## src/rtl/wb_serial_divider_if.sv

```systemverilog
// Wishbone classic slave bus bundle for the serial divider.
interface wb_serial_divider_if #(
    parameter int WBW = 32
);
    logic             wbs_stb_i;
    logic             wbs_cyc_i;
    logic             wbs_we_i;
    logic [WBW/8-1:0] wbs_sel_i;
    logic [WBW-1:0]   wbs_adr_i;
    logic [WBW-1:0]   wbs_dat_i;
    logic             wbs_ack_o;
    logic [WBW-1:0]   wbs_dat_o;

    modport slave (
        input  wbs_stb_i, wbs_cyc_i, wbs_we_i, wbs_sel_i, wbs_adr_i, wbs_dat_i,
        output wbs_ack_o, wbs_dat_o
    );

    modport master (
        output wbs_stb_i, wbs_cyc_i, wbs_we_i, wbs_sel_i, wbs_adr_i, wbs_dat_i,
        input  wbs_ack_o, wbs_dat_o
    );
endinterface

```

## src/rtl/wb_serial_divider.sv

```systemverilog
// Wishbone-mapped restoring divider: one quotient bit per cycle, with a
// single sign-fixup cycle and fast paths for divide-by-zero and overflow.
module wb_serial_divider #(
    parameter int WBW     = 32,
    parameter int XLEN    = 32,
    parameter int LAW     = 32,
    parameter int BLINK_W = 24
) (
    input  logic                clk_i,
    input  logic                reset_ni,
    wb_serial_divider_if.slave  wb,
    output logic                irq_o,
    output logic                start_o,
    output logic                fini_o,
    output logic                busy_o,
    output logic [LAW-1:0]      la_data_o,
    output logic                hw_blinky_o,
    output logic                sw_blinky_o
);

    localparam int CNT_W = $clog2(XLEN);
    localparam logic [CNT_W-1:0] LAST_STEP = CNT_W'(XLEN - 1);
    localparam logic [XLEN-1:0]  MOST_NEG  = {1'b1, {(XLEN-1){1'b0}}};

    typedef enum logic [1:0] {IDLE, CALC, FIX} state_t;

    state_t state_q, state_d;

    // Bus-visible registers
    logic [XLEN-1:0]    dividend_q, divisor_q;
    logic               signed_q, irq_en_q, sw_blink_q;
    logic               done_q, dbz_q, ovf_q;
    logic [XLEN-1:0]    quotient_q, remainder_q;
    logic               ack_q;
    logic [WBW-1:0]     dat_q;
    logic               start_q, fini_q;
    logic [BLINK_W-1:0] blink_q;

    // Working registers of the running operation
    logic [XLEN-1:0]    w_raw;   // original dividend, needed by the fast paths
    logic [XLEN-1:0]    w_num;   // dividend magnitude shifting out, quotient shifting in
    logic [XLEN-1:0]    w_rem;
    logic [XLEN-1:0]    w_den;
    logic [CNT_W-1:0]   w_cnt;
    logic               w_neg_q, w_neg_r, w_dbz, w_ovf;

    // Bus decode
    logic            req, wr, rd;
    logic [2:0]      reg_idx;
    logic [XLEN-1:0] wdata;
    logic [WBW-1:0]  rdata;
    logic            wr_dividend, wr_divisor, wr_ctrl, wr_status;

    assign req     = wb.wbs_stb_i & wb.wbs_cyc_i & ~ack_q;
    assign wr      = req & wb.wbs_we_i;
    assign rd      = req & ~wb.wbs_we_i;
    assign reg_idx = wb.wbs_adr_i[4:2];
    assign wdata   = wb.wbs_dat_i[XLEN-1:0];

    assign wr_dividend = wr && (reg_idx == 3'd0);
    assign wr_divisor  = wr && (reg_idx == 3'd1);
    assign wr_ctrl     = wr && (reg_idx == 3'd2);
    assign wr_status   = wr && (reg_idx == 3'd3);

    // Byte selects and unused address/data bits carry no meaning here
    logic unused_bits;
    assign unused_bits = ^{wb.wbs_sel_i, wb.wbs_adr_i, wb.wbs_dat_i};

    // Start handling: mode comes from the CTRL word being written
    logic            start_go, sgn_new, sp_dbz, sp_ovf;
    logic            fix_exit;

    assign start_go = wr_ctrl && wdata[0] && (state_q == IDLE);
    assign sgn_new  = wdata[1];
    assign sp_dbz   = (divisor_q == '0);
    assign sp_ovf   = sgn_new && (dividend_q == MOST_NEG) && (divisor_q == '1);
    assign fix_exit = (state_q == FIX);

    function automatic logic [XLEN-1:0] mag(input logic [XLEN-1:0] x, input logic sgn);
        return (sgn && x[XLEN-1]) ? -x : x;
    endfunction

    // One restoring step: shift in next dividend bit, subtract if it fits
    logic [XLEN:0]   shifted, diff;
    assign shifted = {w_rem, w_num[XLEN-1]};
    assign diff    = shifted - {1'b0, w_den};

    // Final result selection during the fixup cycle
    logic [XLEN-1:0] q_fix, r_fix;
    always_comb begin
        q_fix = w_neg_q ? -w_num : w_num;
        r_fix = w_neg_r ? -w_rem : w_rem;
        if (w_dbz) begin
            q_fix = '1;
            r_fix = w_raw;
        end else if (w_ovf) begin
            q_fix = w_raw;
            r_fix = '0;
        end
    end

    // FSM state register
    always_ff @(posedge clk_i or negedge reset_ni) begin
        if (!reset_ni) state_q <= IDLE;
        else           state_q <= state_d;
    end

    // FSM next state: fast paths skip CALC entirely
    always_comb begin
        state_d = state_q;
        case (state_q)
            IDLE:    if (start_go) state_d = (sp_dbz || sp_ovf) ? FIX : CALC;
            CALC:    if (w_cnt == LAST_STEP) state_d = FIX;
            FIX:     state_d = IDLE;
            default: state_d = IDLE;
        endcase
    end

    // Working datapath: latch operands on start, iterate while in CALC
    always_ff @(posedge clk_i or negedge reset_ni) begin
        if (!reset_ni) begin
            w_raw   <= '0;
            w_num   <= '0;
            w_rem   <= '0;
            w_den   <= '0;
            w_cnt   <= '0;
            w_neg_q <= 1'b0;
            w_neg_r <= 1'b0;
            w_dbz   <= 1'b0;
            w_ovf   <= 1'b0;
        end else if (start_go) begin
            w_raw   <= dividend_q;
            w_num   <= mag(dividend_q, sgn_new);
            w_den   <= mag(divisor_q, sgn_new);
            w_rem   <= '0;
            w_cnt   <= '0;
            w_neg_q <= sgn_new && (dividend_q[XLEN-1] ^ divisor_q[XLEN-1]);
            w_neg_r <= sgn_new && dividend_q[XLEN-1];
            w_dbz   <= sp_dbz;
            w_ovf   <= !sp_dbz && sp_ovf;
        end else if (state_q == CALC) begin
            w_cnt <= w_cnt + CNT_W'(1);
            if (!diff[XLEN]) begin
                w_rem <= diff[XLEN-1:0];
                w_num <= {w_num[XLEN-2:0], 1'b1};
            end else begin
                w_rem <= shifted[XLEN-1:0];
                w_num <= {w_num[XLEN-2:0], 1'b0};
            end
        end
    end

    // Operand and control registers; CTRL mode bits update even while busy
    always_ff @(posedge clk_i or negedge reset_ni) begin
        if (!reset_ni) begin
            dividend_q <= '0;
            divisor_q  <= '0;
            signed_q   <= 1'b0;
            irq_en_q   <= 1'b0;
            sw_blink_q <= 1'b0;
        end else begin
            if (wr_dividend) dividend_q <= wdata;
            if (wr_divisor)  divisor_q  <= wdata;
            if (wr_ctrl) begin
                signed_q   <= wdata[1];
                irq_en_q   <= wdata[2];
                sw_blink_q <= wdata[3];
            end
        end
    end

    // Results and status; completion beats a same-cycle W1C of done
    always_ff @(posedge clk_i or negedge reset_ni) begin
        if (!reset_ni) begin
            quotient_q  <= '0;
            remainder_q <= '0;
            done_q      <= 1'b0;
            dbz_q       <= 1'b0;
            ovf_q       <= 1'b0;
        end else if (fix_exit) begin
            quotient_q  <= q_fix;
            remainder_q <= r_fix;
            done_q      <= 1'b1;
            dbz_q       <= w_dbz;
            ovf_q       <= w_ovf;
        end else if (start_go) begin
            done_q <= 1'b0;
            dbz_q  <= 1'b0;
            ovf_q  <= 1'b0;
        end else if (wr_status && wdata[1]) begin
            done_q <= 1'b0;
        end
    end

    // Single-cycle event pulses
    always_ff @(posedge clk_i or negedge reset_ni) begin
        if (!reset_ni) begin
            start_q <= 1'b0;
            fini_q  <= 1'b0;
        end else begin
            start_q <= start_go;
            fini_q  <= fix_exit;
        end
    end

    // Read mux; narrow registers zero-extend to the bus width
    always_comb begin
        rdata = '0;
        case (reg_idx)
            3'd0:    rdata = WBW'(dividend_q);
            3'd1:    rdata = WBW'(divisor_q);
            3'd2:    rdata = WBW'({sw_blink_q, irq_en_q, signed_q, 1'b0});
            3'd3:    rdata = WBW'({ovf_q, dbz_q, done_q, busy_o});
            3'd4:    rdata = WBW'(quotient_q);
            3'd5:    rdata = WBW'(remainder_q);
            default: rdata = '0;
        endcase
    end

    // Registered ack and read data; ack low forces a gap between requests
    always_ff @(posedge clk_i or negedge reset_ni) begin
        if (!reset_ni) begin
            ack_q <= 1'b0;
            dat_q <= '0;
        end else begin
            ack_q <= req;
            dat_q <= rd ? rdata : '0;
        end
    end

    // Free-running blink counter
    always_ff @(posedge clk_i or negedge reset_ni) begin
        if (!reset_ni) blink_q <= '0;
        else           blink_q <= blink_q + BLINK_W'(1);
    end

    assign wb.wbs_ack_o = ack_q;
    assign wb.wbs_dat_o = dat_q;
    assign busy_o       = (state_q != IDLE);
    assign start_o      = start_q;
    assign fini_o       = fini_q;
    assign irq_o        = done_q & irq_en_q;
    assign la_data_o    = LAW'(quotient_q);
    assign hw_blinky_o  = blink_q[BLINK_W-1];
    assign sw_blinky_o  = sw_blink_q;

endmodule

```

## src/flat_wrapper.sv

```systemverilog
// flat-port wrapper written by rule: the top's interface ports become plain ports
module wb_serial_divider_flat 
#(
    parameter int WBW     = 32,
    parameter int XLEN    = 32,
    parameter int LAW     = 32,
    parameter int BLINK_W = 24
)
  (clk_i, reset_ni, irq_o, start_o, fini_o, busy_o, la_data_o, hw_blinky_o, sw_blinky_o, wb_wbs_stb_i, wb_wbs_cyc_i, wb_wbs_we_i, wb_wbs_sel_i, wb_wbs_adr_i, wb_wbs_dat_i, wb_wbs_ack_o, wb_wbs_dat_o);
  wb_serial_divider_if #(.WBW(WBW)) wb_i ();
  input  logic clk_i;
  input  logic reset_ni;
  output logic irq_o;
  output logic start_o;
  output logic fini_o;
  output logic busy_o;
  output logic [LAW-1:0] la_data_o;
  output logic hw_blinky_o;
  output logic sw_blinky_o;
  input wire logic [$bits(wb_i.wbs_stb_i)-1:0] wb_wbs_stb_i;
  input wire logic [$bits(wb_i.wbs_cyc_i)-1:0] wb_wbs_cyc_i;
  input wire logic [$bits(wb_i.wbs_we_i)-1:0] wb_wbs_we_i;
  input wire logic [$bits(wb_i.wbs_sel_i)-1:0] wb_wbs_sel_i;
  input wire logic [$bits(wb_i.wbs_adr_i)-1:0] wb_wbs_adr_i;
  input wire logic [$bits(wb_i.wbs_dat_i)-1:0] wb_wbs_dat_i;
  output wire logic [$bits(wb_i.wbs_ack_o)-1:0] wb_wbs_ack_o;
  output wire logic [$bits(wb_i.wbs_dat_o)-1:0] wb_wbs_dat_o;
  assign wb_i.wbs_stb_i = wb_wbs_stb_i;
  assign wb_i.wbs_cyc_i = wb_wbs_cyc_i;
  assign wb_i.wbs_we_i = wb_wbs_we_i;
  assign wb_i.wbs_sel_i = wb_wbs_sel_i;
  assign wb_i.wbs_adr_i = wb_wbs_adr_i;
  assign wb_i.wbs_dat_i = wb_wbs_dat_i;
  assign wb_wbs_ack_o = wb_i.wbs_ack_o;
  assign wb_wbs_dat_o = wb_i.wbs_dat_o;
  wb_serial_divider #(.WBW(WBW), .XLEN(XLEN), .LAW(LAW), .BLINK_W(BLINK_W)) u_core (.clk_i(clk_i), .reset_ni(reset_ni), .wb(wb_i), .irq_o(irq_o), .start_o(start_o), .fini_o(fini_o), .busy_o(busy_o), .la_data_o(la_data_o), .hw_blinky_o(hw_blinky_o), .sw_blinky_o(sw_blinky_o));
endmodule
```

## config.mk

```make
export PLATFORM = asap7
export DESIGN_NAME = wb_serial_divider_flat
export DESIGN_NICKNAME = d
export VERILOG_FILES = /design/src/rtl/wb_serial_divider_if.sv /design/src/rtl/wb_serial_divider.sv /design/src/flat_wrapper.sv
export SDC_FILE = /design/constraint.sdc
export NUM_CORES = 1
export LEC_CHECK = 0
export ABC_AREA = 1
export BUFFER_PORTS_ARGS = -buffer_cell BUFx2_ASAP7_75t_R
export CAP_MARGIN = 20
export CORE_ASPECT_RATIO = 0.7
export CORE_UTILIZATION = 42
export CORNER = TC
export DETAILED_ROUTE_END_ITERATION = 8
export GPL_TIMING_DRIVEN = 0
export MAX_ROUTING_LAYER = M5
export PLACE_DENSITY = 0.71
export SLEW_MARGIN = 5
export SYNTH_ARGS = -nofsm -noshare
export SYNTH_HDL_FRONTEND = slang
export SYNTH_SLANG_ARGS = --single-unit
```

## constraint.sdc

```tcl
# times in ps, capacitances in fF
create_clock -name clk_i -period 1210 [get_ports clk_i]
set_input_delay 181.5 -clock clk_i [delete_from_list [all_inputs] [get_ports clk_i]]
set_output_delay 181.5 -clock clk_i [all_outputs]
set_load 0.5 [all_outputs]
```

==> results.md, run 1 <==
- Outcome: finished, final reports clean
- RSZ-0062 raised after global routing: false
- Post-CTS Hold Buffers: 0
- Core region area: 777 um2
- First-pass GRT wire length: 13.5 mm
- Vias per std cell: 8.00
- RR Endpoint: u_core.w_rem[27]
- CTS tree: done
- Count of cell types in the netlist: 45
- Worst Setup SP: u_core.w_num[31]
- Hold Crit Depth: 0
- Drt initial violations: 671
- Die area: 906 um2
- Hold Path Class: register to register
- Register area share after synthesis: 38.0%
- # DRC: 0
- Post-synthesis register bit count: 332
- Fill cells: 4,066
- Diode count: 0
- Initial Utilization: 42.6%
- Setup TNS: 0 ps
- Data required time of the critical path: 1283 ps
- Classification of the worst setup path: register to register
- Routability cong.: 0.761
- Port bufs: 110
- Post-Synthesis Cells: 2,539
- Worst-path fanout max: 10
- Final WL: 9.53 mm
- Worst Setup Start Kind: register
- Area delta synth->final: 11.5%
- Dpl hpwl: 7.79 mm
- Max Clock Skew: 13.7 ps
- Vias: 25,900
- WL M3: 3.87 mm
- Post-CTS Setup Repair Bufs: 0
- DP Area: 362 um2
- Drt pass-1 iters: 4
- Wire per inst: 2.95 um
- M4 routed WL: 1.92 mm
- Critical Path AT: 580 ps
- Most frequent cells in the layout: 411 x INVx1, 332 x DFFASRHQNx1, 332 x TIEHIx1
- Final std cells w/o fill: 3,233
- Async SR Flop Fraction: 100%
- Yosys top cell area share: 38.0%
- Yosys top cell by area: DFFASRHQNx1
- Worst r2r src: u_core.w_num[31]
- Worst-Skew Late Latency: 99 ps
- Top sig layer: M5
- Slew @ Worst Pin: 207 ps
- Worst hold start: u_core.blink_q[0]
- Layout Nets: 3,079
- Gr ovfl total: 0
- Setup violators final: 0
- Mean Syn Cell Area: 0.130 um2
- Total track usage: 16.0%
- Chip Width: 35.6 um
- Vias in the first global route: 21,000
- Fin. Hold Viols: 0
- FF-to-FF setup slack: 703 ps
- Yosys warns: 1
- Root Driver: BUFx8
- Post-DRT Antenna Nets: 0
- Dpl ws: 658 ps
- Max Freq: 1970 MHz
- Maximum vdd drop: 2.10 mV
- Area contributors post-synth: DFFASRHQNx1 38%, OAI21x1 6.4%, AO21x1 6.2%, NOR2x1 5.8%, INVx1 5.4%
- Largest net degree at the start of global routing: 84
- Dpl cells: 3,200
- Clock tree buffer depth: 3
- Row Count: 86
- Num CTS Buffers: 19
- Die height: 25.5 um
- I/O Pins: 144
- Clk sinks: 332
- Synthesized area: 331 um2
- Lkg Pwr: 271 nW
- Clk slew on worst S/H paths: 21 ps
- CP max stage delay: 96 ps
- Final setup margin: 703 ps
- Tmin final: 507 ps
- Slowest cell on crit path: DFFASRHQNx1
- Crit path top cell by count: INVx1
- Top FF cell, synth: DFFASRHQNx1
- PD cells: 4230 nW/um2
- Fin. max-slew vios: 0
- Critical path endpoint category: register
- Final period util: 41.9%
- Maxcap violations: 0
- CTS HTree Levels: 1
- Wl on M2: 3.62 mm
- Slew HR: 35.3%
- Post_cts resized: 0
- R2r worst-path depth: 16
- Critical path endpoint: u_core.w_rem[27]
- Commonest non-fill, non-tap cell in the layout: INVx1
- Crit-path cells: INVx1 > NOR2x1 > INVx1 > FAx1 > INVx1 > NAND2x1 > AOI21x1 > NAND2x2 > AOI21x1 > OAI21x1 > NAND3x1 > NAND2x2 > INVx5 > BUFx12f > NOR2x2 > OAI21x1
- Ratio of cells with drive above 1 in the final layout: 21.9%
- Fin area: 369 um2
## power breakdown
part | internal, mW | switching, mW
logic | 0.351 | 0.510
registers | 0.376 | 0.0869
clock network | 0.115 | 0.122
## routing by layer
| layer | up-vias | track usage, % |
|---|---|---|
| M1 | 8950 | - |
| M2 | 14300 | 32.8 |
| M3 | 2440 | 20.7 |
| M4 | 137 | 6.54 |
| M5 | 0 | 0.931 |
| M6 | 0 | - |
| M7 | - | - |
## synthesized netlist by cell type, types with 2 or more instances
cell,instances
INVx1,411
DFFASRHQNx1,332
AO21x1,233
NOR2x1,220
OAI21x1,183
NAND2x1,164
AND2x2,127
AOI21x1,126
AND3x1,115
BUFx2,103
OA21x2,82
XOR2x2,78
AO22x1,71
AOI22x1,36
XNOR2x2,35
OA211x2,32
OR3x1,29
AND4x1,21
NAND3x1,21
AO221x1,16
NOR2x2,11
AO32x1,10
AND5x1,8
BUFx6f,8
INVx2,8
NOR3x1,7
OAI22x1,7
OR4x1,7
NAND2x2,6
OR2x2,6
BUFx4f,4
AOI221x1,3
OA22x2,3
AND2x4,2
BUFx3,2
MAJx2,2
XNOR2x1,2
## flip-flops by register name, indices dropped and copies added, names as in the netlist, 24 cells and up
name / count
u_core.divisor_q: 32
u_core.wb.wbs_dat_o: 32
u_core.w_raw: 32
u_core.remainder_q: 32
u_core.dividend_q: 32
u_core.w_num: 32
u_core.w_rem: 32
u_core.blink_q: 24
u_core.w_den: 32
u_core.la_data_o: 32
## worst max-delay path, delay by kind of cell, from the launching register on
| kind | cells | cell delay (ps) |
|---|---|---|
| adder cells (fa/ha/maj) | 1 | 19 |
| flip-flops | 1 | 96 |
| AND/OR/NAND/NOR | 6 | 144 |
| AO/OA/AOI/OAI | 4 | 92 |
| buffers and inverters | 5 | 119 |
## stage by stage
step | total power, mW | hold slack, ps | utilization (%)
after floorplan | 1.16 | 51.0 | -
after global placement | 1.31 | 52.7 | 46.3
after CTS | 1.55 | 55.0 | 47.5
after detailed placement | 1.32 | 53.0 | 46.5
final | 1.56 | 54.5 | 47.5
after global routing | 1.61 | 57.3 | 47.5
## layout make-up
cell class / instances / area, um2 / area share, %
repair buffers: 114 / 9.87 / 2.68
clock buffers: 24 / 6.39 / 1.73
clock inverters: 9 / 0.875 / 0.237
multi-input cells: 1668 / 177 / 48.0
well taps: 216 / 6.30 / 1.71
tie cells: 332 / 14.5 / 3.94
inverters: 420 / 18.5 / 5.03
flip-flops and latches: 332 / 126 / 34.1
plain buffers: 118 / 9.58 / 2.60
## worst min-delay path by stage
stage                         to
2_1_floorplan  u_core.blink_q[0]
3_3_place_gp   u_core.blink_q[0]
3_5_place_dp   u_core.blink_q[0]
4_1_cts        u_core.blink_q[0]
5_1_grt        u_core.blink_q[0]
6_report       u_core.blink_q[0]
## cells by family (layout without fill, tap and decap cells)
kind of cell | after synthesis | count (layout) | synth area share, %
and+or+nand+nor | 745 | 745 | 20.8
DFF | 332 | 332 | 38.0
other | 1 | 332 | 0.0132
buffers and inverters | 538 | 685 | 8.50
adders and majority gates | 3 | 3 | 0.141
xor gates and xnor gates | 116 | 116 | 5.63
AOI/OAI and AO/OA | 804 | 804 | 26.9
Power figures use the tool's default switching activity.
==> inputs of run 2 (changes only) <==
--- a/config.mk
+++ b/config.mk
@@ -14,7 +14,7 @@
 export DETAILED_ROUTE_END_ITERATION = 8
 export GPL_TIMING_DRIVEN = 0
 export MAX_ROUTING_LAYER = M5
-export PLACE_DENSITY = 0.71
+export PLACE_DENSITY = 0.73
 export SLEW_MARGIN = 5
 export SYNTH_ARGS = -nofsm -noshare
 export SYNTH_HDL_FRONTEND = slang
==> constraint.sdc (replaced) <==
# times in ps, capacitances in fF
create_clock -name clk_i -period 440 [get_ports clk_i]
set_input_delay 66 -clock clk_i [delete_from_list [all_inputs] [get_ports clk_i]]
set_output_delay 66 -clock clk_i [all_outputs]
set_load 0.5 [all_outputs]
==> run 2 against run 1 <==
  * Critical path depth up 1
  * Maximum frequency up 17%
  * Sequential power rose to 2.7 times the previous value
  * Clock-buffer cell count up 3
  * Non-clock buffer count up 24
  * Via count up 1.8%
  * Routed wire length up 1.3%
  * Die area unchanged
==> results.md, run 2 (same netlist as run 1, synthesis figures left out) <==
- Outcome: finished, final reports clean
- Die height: 25.5 um
- Final period util: 98.2%
- Clk sinks: 332
- Wire per inst: 2.96 um
- Clock tree buffer depth: 3
- Total track usage: 16.2%
- Smallest hold slack: 3.13 ps
- Diode count: 0
- Vias in the first global route: 21,400
- First-pass GRT wire length: 13.7 mm
- Port bufs: 110
- Crit path top cell by count: OAI21x1
- Core region area: 777 um2
- Storage cell area: 126 um2
- # DRC: 0
- Classification of the worst setup path: register to register
- R2r worst-path depth: 17
- PD cells: 11,700 nW/um2
- Critical Path AT: 504 ps
- Area delta synth->final: 12.2%
- Slew @ Worst Pin: 231 ps
- Setup violators final: 0
- Drt initial violations: 741
- Data required time of the critical path: 512 ps
- Area of the multi-input gates: 177 um2
- Vias: 26,300
- Max Clock Skew: 13.3 ps
- Fin. Hold Viols: 0
- Critical path endpoint category: register
- Slowest cell on crit path: DFFASRHQNx1
- CP max stage delay: 62 ps
- Worst r2r src: u_core.w_num[31]
- Initial Utilization: 42.6%
- Ratio of cells with drive above 1 in the final layout: 22.6%
- Dpl ws: -53.2 ps
- I/O Pins: 144
- Hold Crit Depth: 2
- Slew HR: 27.9%
- Post-DRT Antenna Nets: 0
- Die area: 906 um2
- Maximum vdd drop: 5.70 mV
- Tmin final: 432 ps
- RR Endpoint: u_core.w_rem[24]
- Vias per std cell: 8.08
- Worst hold start: wb_wbs_dat_i[11]
- Final WL: 9.65 mm
- Hold Path Class: primary input to register
- CTS tree: done
- Crit-path cells: BUFx6f > INVx3 > NOR2x2 > INVx2 > FAx1 > INVx1 > NAND2x1 > AOI21x1 > NAND2x2 > AOI21x1 > OAI21x1 > AO21x2 > NAND2x2 > BUFx3 > BUFx6f > OAI21x1 > OAI21x1
- Worst Setup Start Kind: register
- FF-to-FF setup slack: 8 ps
- Routability cong.: 0.773
- Commonest non-fill, non-tap cell in the layout: INVx1
- Maxcap violations: 0
- Fin. max-slew vios: 0
- Layout Nets: 3,103
- Max Freq: 2310 MHz
- Dpl hpwl: 7.77 mm
- Row Count: 86
- CTS HTree Levels: 1
- Worst-path fanout max: 5
- Final setup margin: 7.79 ps
- Worst hold endpoint: u_core.dividend_q[11]
- Fill cells: 4,030
- Gr ovfl total: 0
- Most frequent cells in the layout: 408 x INVx1, 332 x DFFASRHQNx1, 332 x TIEHIx1
- Chip Width: 35.6 um
- Root Driver: BUFx8
- Lkg Pwr: 275 nW
- Largest net degree at the start of global routing: 81
- Drt pass-1 iters: 6
- Num CTS Buffers: 18
- Clk slew on worst S/H paths: 19 ps
- Worst-Skew Late Latency: 97 ps
## run 2: changes by cell type in the layout (fill, tap and decap cells not counted), sizes merged
cell | previous run | this run
INV | 429 | 425
BUF | 256 | 283
NAND2 | 170 | 171
## run 2: cell type report
class | count | area share (%)
clock buffer | 27 | 1.84
tap | 216 | 1.70
buffer | 118 | 2.58
inverter | 420 | 5.01
clock inverter | 5 | 0.126
sequential | 332 | 33.9
timing repair buffer | 138 | 3.25
multi-input combinational | 1669 | 47.7
tie | 332 | 3.91
## run 2: repair_timing
item	4_1_cts	5_1_grt
gates cloned	3	1
gates resized for setup	7	4
setup buffers	4	14
hold buffers	3	0
endpoints found under the setup margin	33	33
hold endpoints to repair	52	0
pin swaps	4	9
## run 2: how the worst max path moves through the flow
stage | from | endpoint | slack [ps] | cells after the start
finish | u_core.w_num[31] | u_core.w_rem[24] | 8 | 17
global route | u_core.w_num[31] | u_core.w_rem[24] | -2 | 17
CTS | u_core.w_num[31] | u_core.w_rem[27] | 0.5 | 17
detailed placement | u_core.w_num[31] | u_core.w_rem[27] | -53 | 16
global placement | reset_ni | u_core.w_rem[29] | -278 | 1
floorplan | u_core.w_num[31] | u_core.w_rem[23] | 29 | 15
## run 2: worst max-delay path: cells and delay by family (launching register included)
kind	cells	cell delay, ps
AOI/OAI and AO/OA	6	138
buffers and inverters	6	112
and+or+nand+nor	4	70
DFF	1	62
adders and majority gates	1	17
## run 2: layer usage
metal,GRT usage [%],vias to the layer above,routed length [um]
M7,-,-,0
M6,-,0,0
M5,1.04,0,119
M4,5.75,159,2030
M3,20.6,2691,3890
M2,34.3,14500,3610
M1,-,8999,-
## run 2: per-stage QoR
step | total power, mW | instance area [um2] | TNS [ps] | util (%) | instances
6_report | 4.35 | 371 | 0 | 47.8 | 3257
3_3_place_gp | 3.61 | 360 | -79204 | 46.3 | 3196
4_1_cts | 4.29 | 370 | 0 | 47.6 | 3242
3_5_place_dp | 3.62 | 362 | -1540 | 46.5 | 3200
5_1_grt | 4.47 | 371 | -2.42 | 47.8 | 3257
2_1_floorplan | 3.20 | 346 | 0 | - | 2870
## run 2: where the power goes
group,total (mW),internal (mW),switching [mW]
Clock,0.656,0.330,0.327
Sequential,1.27,1.03,0.236
Combinational,2.42,0.996,1.43
==> inputs of run 3 (changes only) <==
--- a/config.mk
+++ b/config.mk
@@ -6,9 +6,9 @@
 export NUM_CORES = 1
 export LEC_CHECK = 0
 export ABC_AREA = 1
-export BUFFER_PORTS_ARGS = -buffer_cell BUFx2_ASAP7_75t_R
+export BUFFER_PORTS_ARGS = -buffer_cell BUFx3_ASAP7_75t_R
 export CAP_MARGIN = 20
-export CORE_ASPECT_RATIO = 0.7
+export CORE_ASPECT_RATIO = 0.75
 export CORE_UTILIZATION = 42
 export CORNER = TC
 export DETAILED_ROUTE_END_ITERATION = 8
==> run 3 against run 2 <==
  * Via count fell by 0.95%
  * Die area barely moved
  * Critical path depth did not move
  * Total power rose by 0.56%
  * Maximum frequency fell by 1.2%
  * Setup slack got worse by 5.0 ps
  * Critical path type unchanged
  * Highest routed layer unchanged
==> results.md, run 3 (same netlist as run 1, synthesis figures left out) <==
- Worst-path fanout max: 10
- Hold Path Class: primary input to async pin
- Clock tree buffer depth: 3
- Most frequent cells in the layout: 409 x INVx1, 332 x DFFASRHQNx1, 332 x TIEHIx1
- Chip Width: 34.4 um
- Fin. max-slew vios: 0
- Lkg Pwr: 280 nW
- Total track usage: 15.9%
- Outcome: finished, final reports clean
- Port bufs: 110
- Post-DRT Antenna Nets: 0
- Setup violators final: 0
- CTS tree: done
- Clk sinks: 332
- Crit-path cells: BUFx6f > INVx2 > NOR2x1 > INVx1 > FAx1 > INVx1 > NAND2x1 > AOI21x1 > NAND2x2 > AOI21x1 > OAI21x1 > AO21x2 > NAND2x2 > BUFx6f > BUFx4f > AND2x2 > OAI21x1
- Largest net degree at the start of global routing: 105
- CTS HTree Levels: 1
- Diode count: 0
- Core region area: 777 um2
- # DRC: 0
- Data required time of the critical path: 511 ps
- Critical path endpoint category: register
- CP max stage delay: 60 ps
- Smallest hold slack: 12.9 ps
- Dpl hpwl: 7.65 mm
- Tmin final: 437 ps
- Commonest non-fill, non-tap cell in the layout: INVx1
- Drt pass-1 iters: 4
- Area delta synth->final: 12.6%
- Critical Path AT: 508 ps
- Vias in the first global route: 21,500
- Setup TNS: 0 ps
- Vias per std cell: 7.99
- Critical path depth in cells: 17
- Layout Nets: 3,101
- I/O Pins: 144
- CP bufs+invs: 6
- Num CTS Buffers: 19
- Slowest cell on crit path: DFFASRHQNx1
- Worst-Skew Late Latency: 98 ps
- Max Clock Skew: 13.9 ps
- Final WL: 9.59 mm
- Clk slew on worst S/H paths: 18 ps
- Slew @ Worst Pin: 273 ps
- Routability cong.: 0.762
- Final period util: 99.4%
- Row Count: 89
- Die area: 906 um2
- Dominant delay contributor by cell family on the critical path: buffers and inverters
- Fin. Hold Viols: 0
- Classification of the worst setup path: register to register
- Slew HR: 14.6%
- First-pass GRT wire length: 13.6 mm
- Root Driver: BUFx8
- Drt initial violations: 722
- PD cells: 11,700 nW/um2
- Die height: 26.3 um
- Worst Setup Start Kind: register
- Gr ovfl total: 0
- Maxcap violations: 0
- Initial Utilization: 42.6%
- Maximum vdd drop: 6.68 mV
- Ratio of cells with drive above 1 in the final layout: 22.5%
- Wire per inst: 2.94 um
- R2r worst-path depth: 17
- Max Freq: 2290 MHz
- Vias: 26,100
-- run 3: stage by stage --
step                std cells  setup WS (ps)  power [mW]  cell area [um2]  utilization (%)
finish                   3263           2.76        4.38              373             48.0
global placement         3203          -74.8        3.63              362             46.5
detailed placement       3206          -52.7        3.64              363             46.7
CTS                      3251         0.0376        4.32              372             47.8
floorplan                2870           29.0        3.20              346                -
global route             3263          -3.22        4.50              373             48.0
-- run 3: where the power goes --
part / internal, mW / total [mW] / switching [mW]
registers: 1.04 / 1.27 / 0.236
logic: 1.01 / 2.43 / 1.42
clock network: 0.340 / 0.672 / 0.331
-- run 3: routing by layer --
metal	vias to the layer above	global-route usage, %	wire (um)
M1	8995	-	-
M2	14300	32.4	3470
M3	2643	20.8	3970
M4	159	6.22	2000
M5	0	1.24	153
M6	0	-	0
M7	-	-	0
-- run 3: repair_timing --
action	4_1_cts	5_1_grt
setup buffers	5	8
endpoints found under the setup margin	33	33
pin swaps	3	8
gates cloned	1	1
hold endpoints to repair	74	3
hold buffers	5	3
-- run 3: worst paths after layout --
kind	start	endpoint	slack [ps]
setup reg to reg	u_core.w_num[31]	u_core.w_rem[5]	3
setup / recovery	u_core.w_num[31]	u_core.w_rem[5]	3
min in group clk_i	wb_wbs_dat_i[27]	u_core.divisor_q[27]	14
hold / removal	reset_ni	u_core.blink_q[11]	13
hold reg to reg	u_core.blink_q[0]	u_core.blink_q[0]	55
max in group asynchronous	reset_ni	u_core.w_raw[27]	222
-- run 3: final cells by class --
class                   count  area (um2)
plain buffers             118        9.58
clock buffers              28        7.04
clock inverters             6       0.583
fillers                  4000         404
inverters                 420        18.6
multi-input cells        1668         177
flip-flops and latches    332         126
well taps                 223        6.50
tie cells                 332        14.5
repair buffers            136        13.2
-- run 3: worst reg2reg max path: cells and delay by family, from the launching register on --
family	cells	stage delay (ps)
AOI/OAI and AO/OA	5	110
buffers and inverters	6	123
DFF	1	60
adders and majority gates	1	22
and+or+nand+nor	5	102
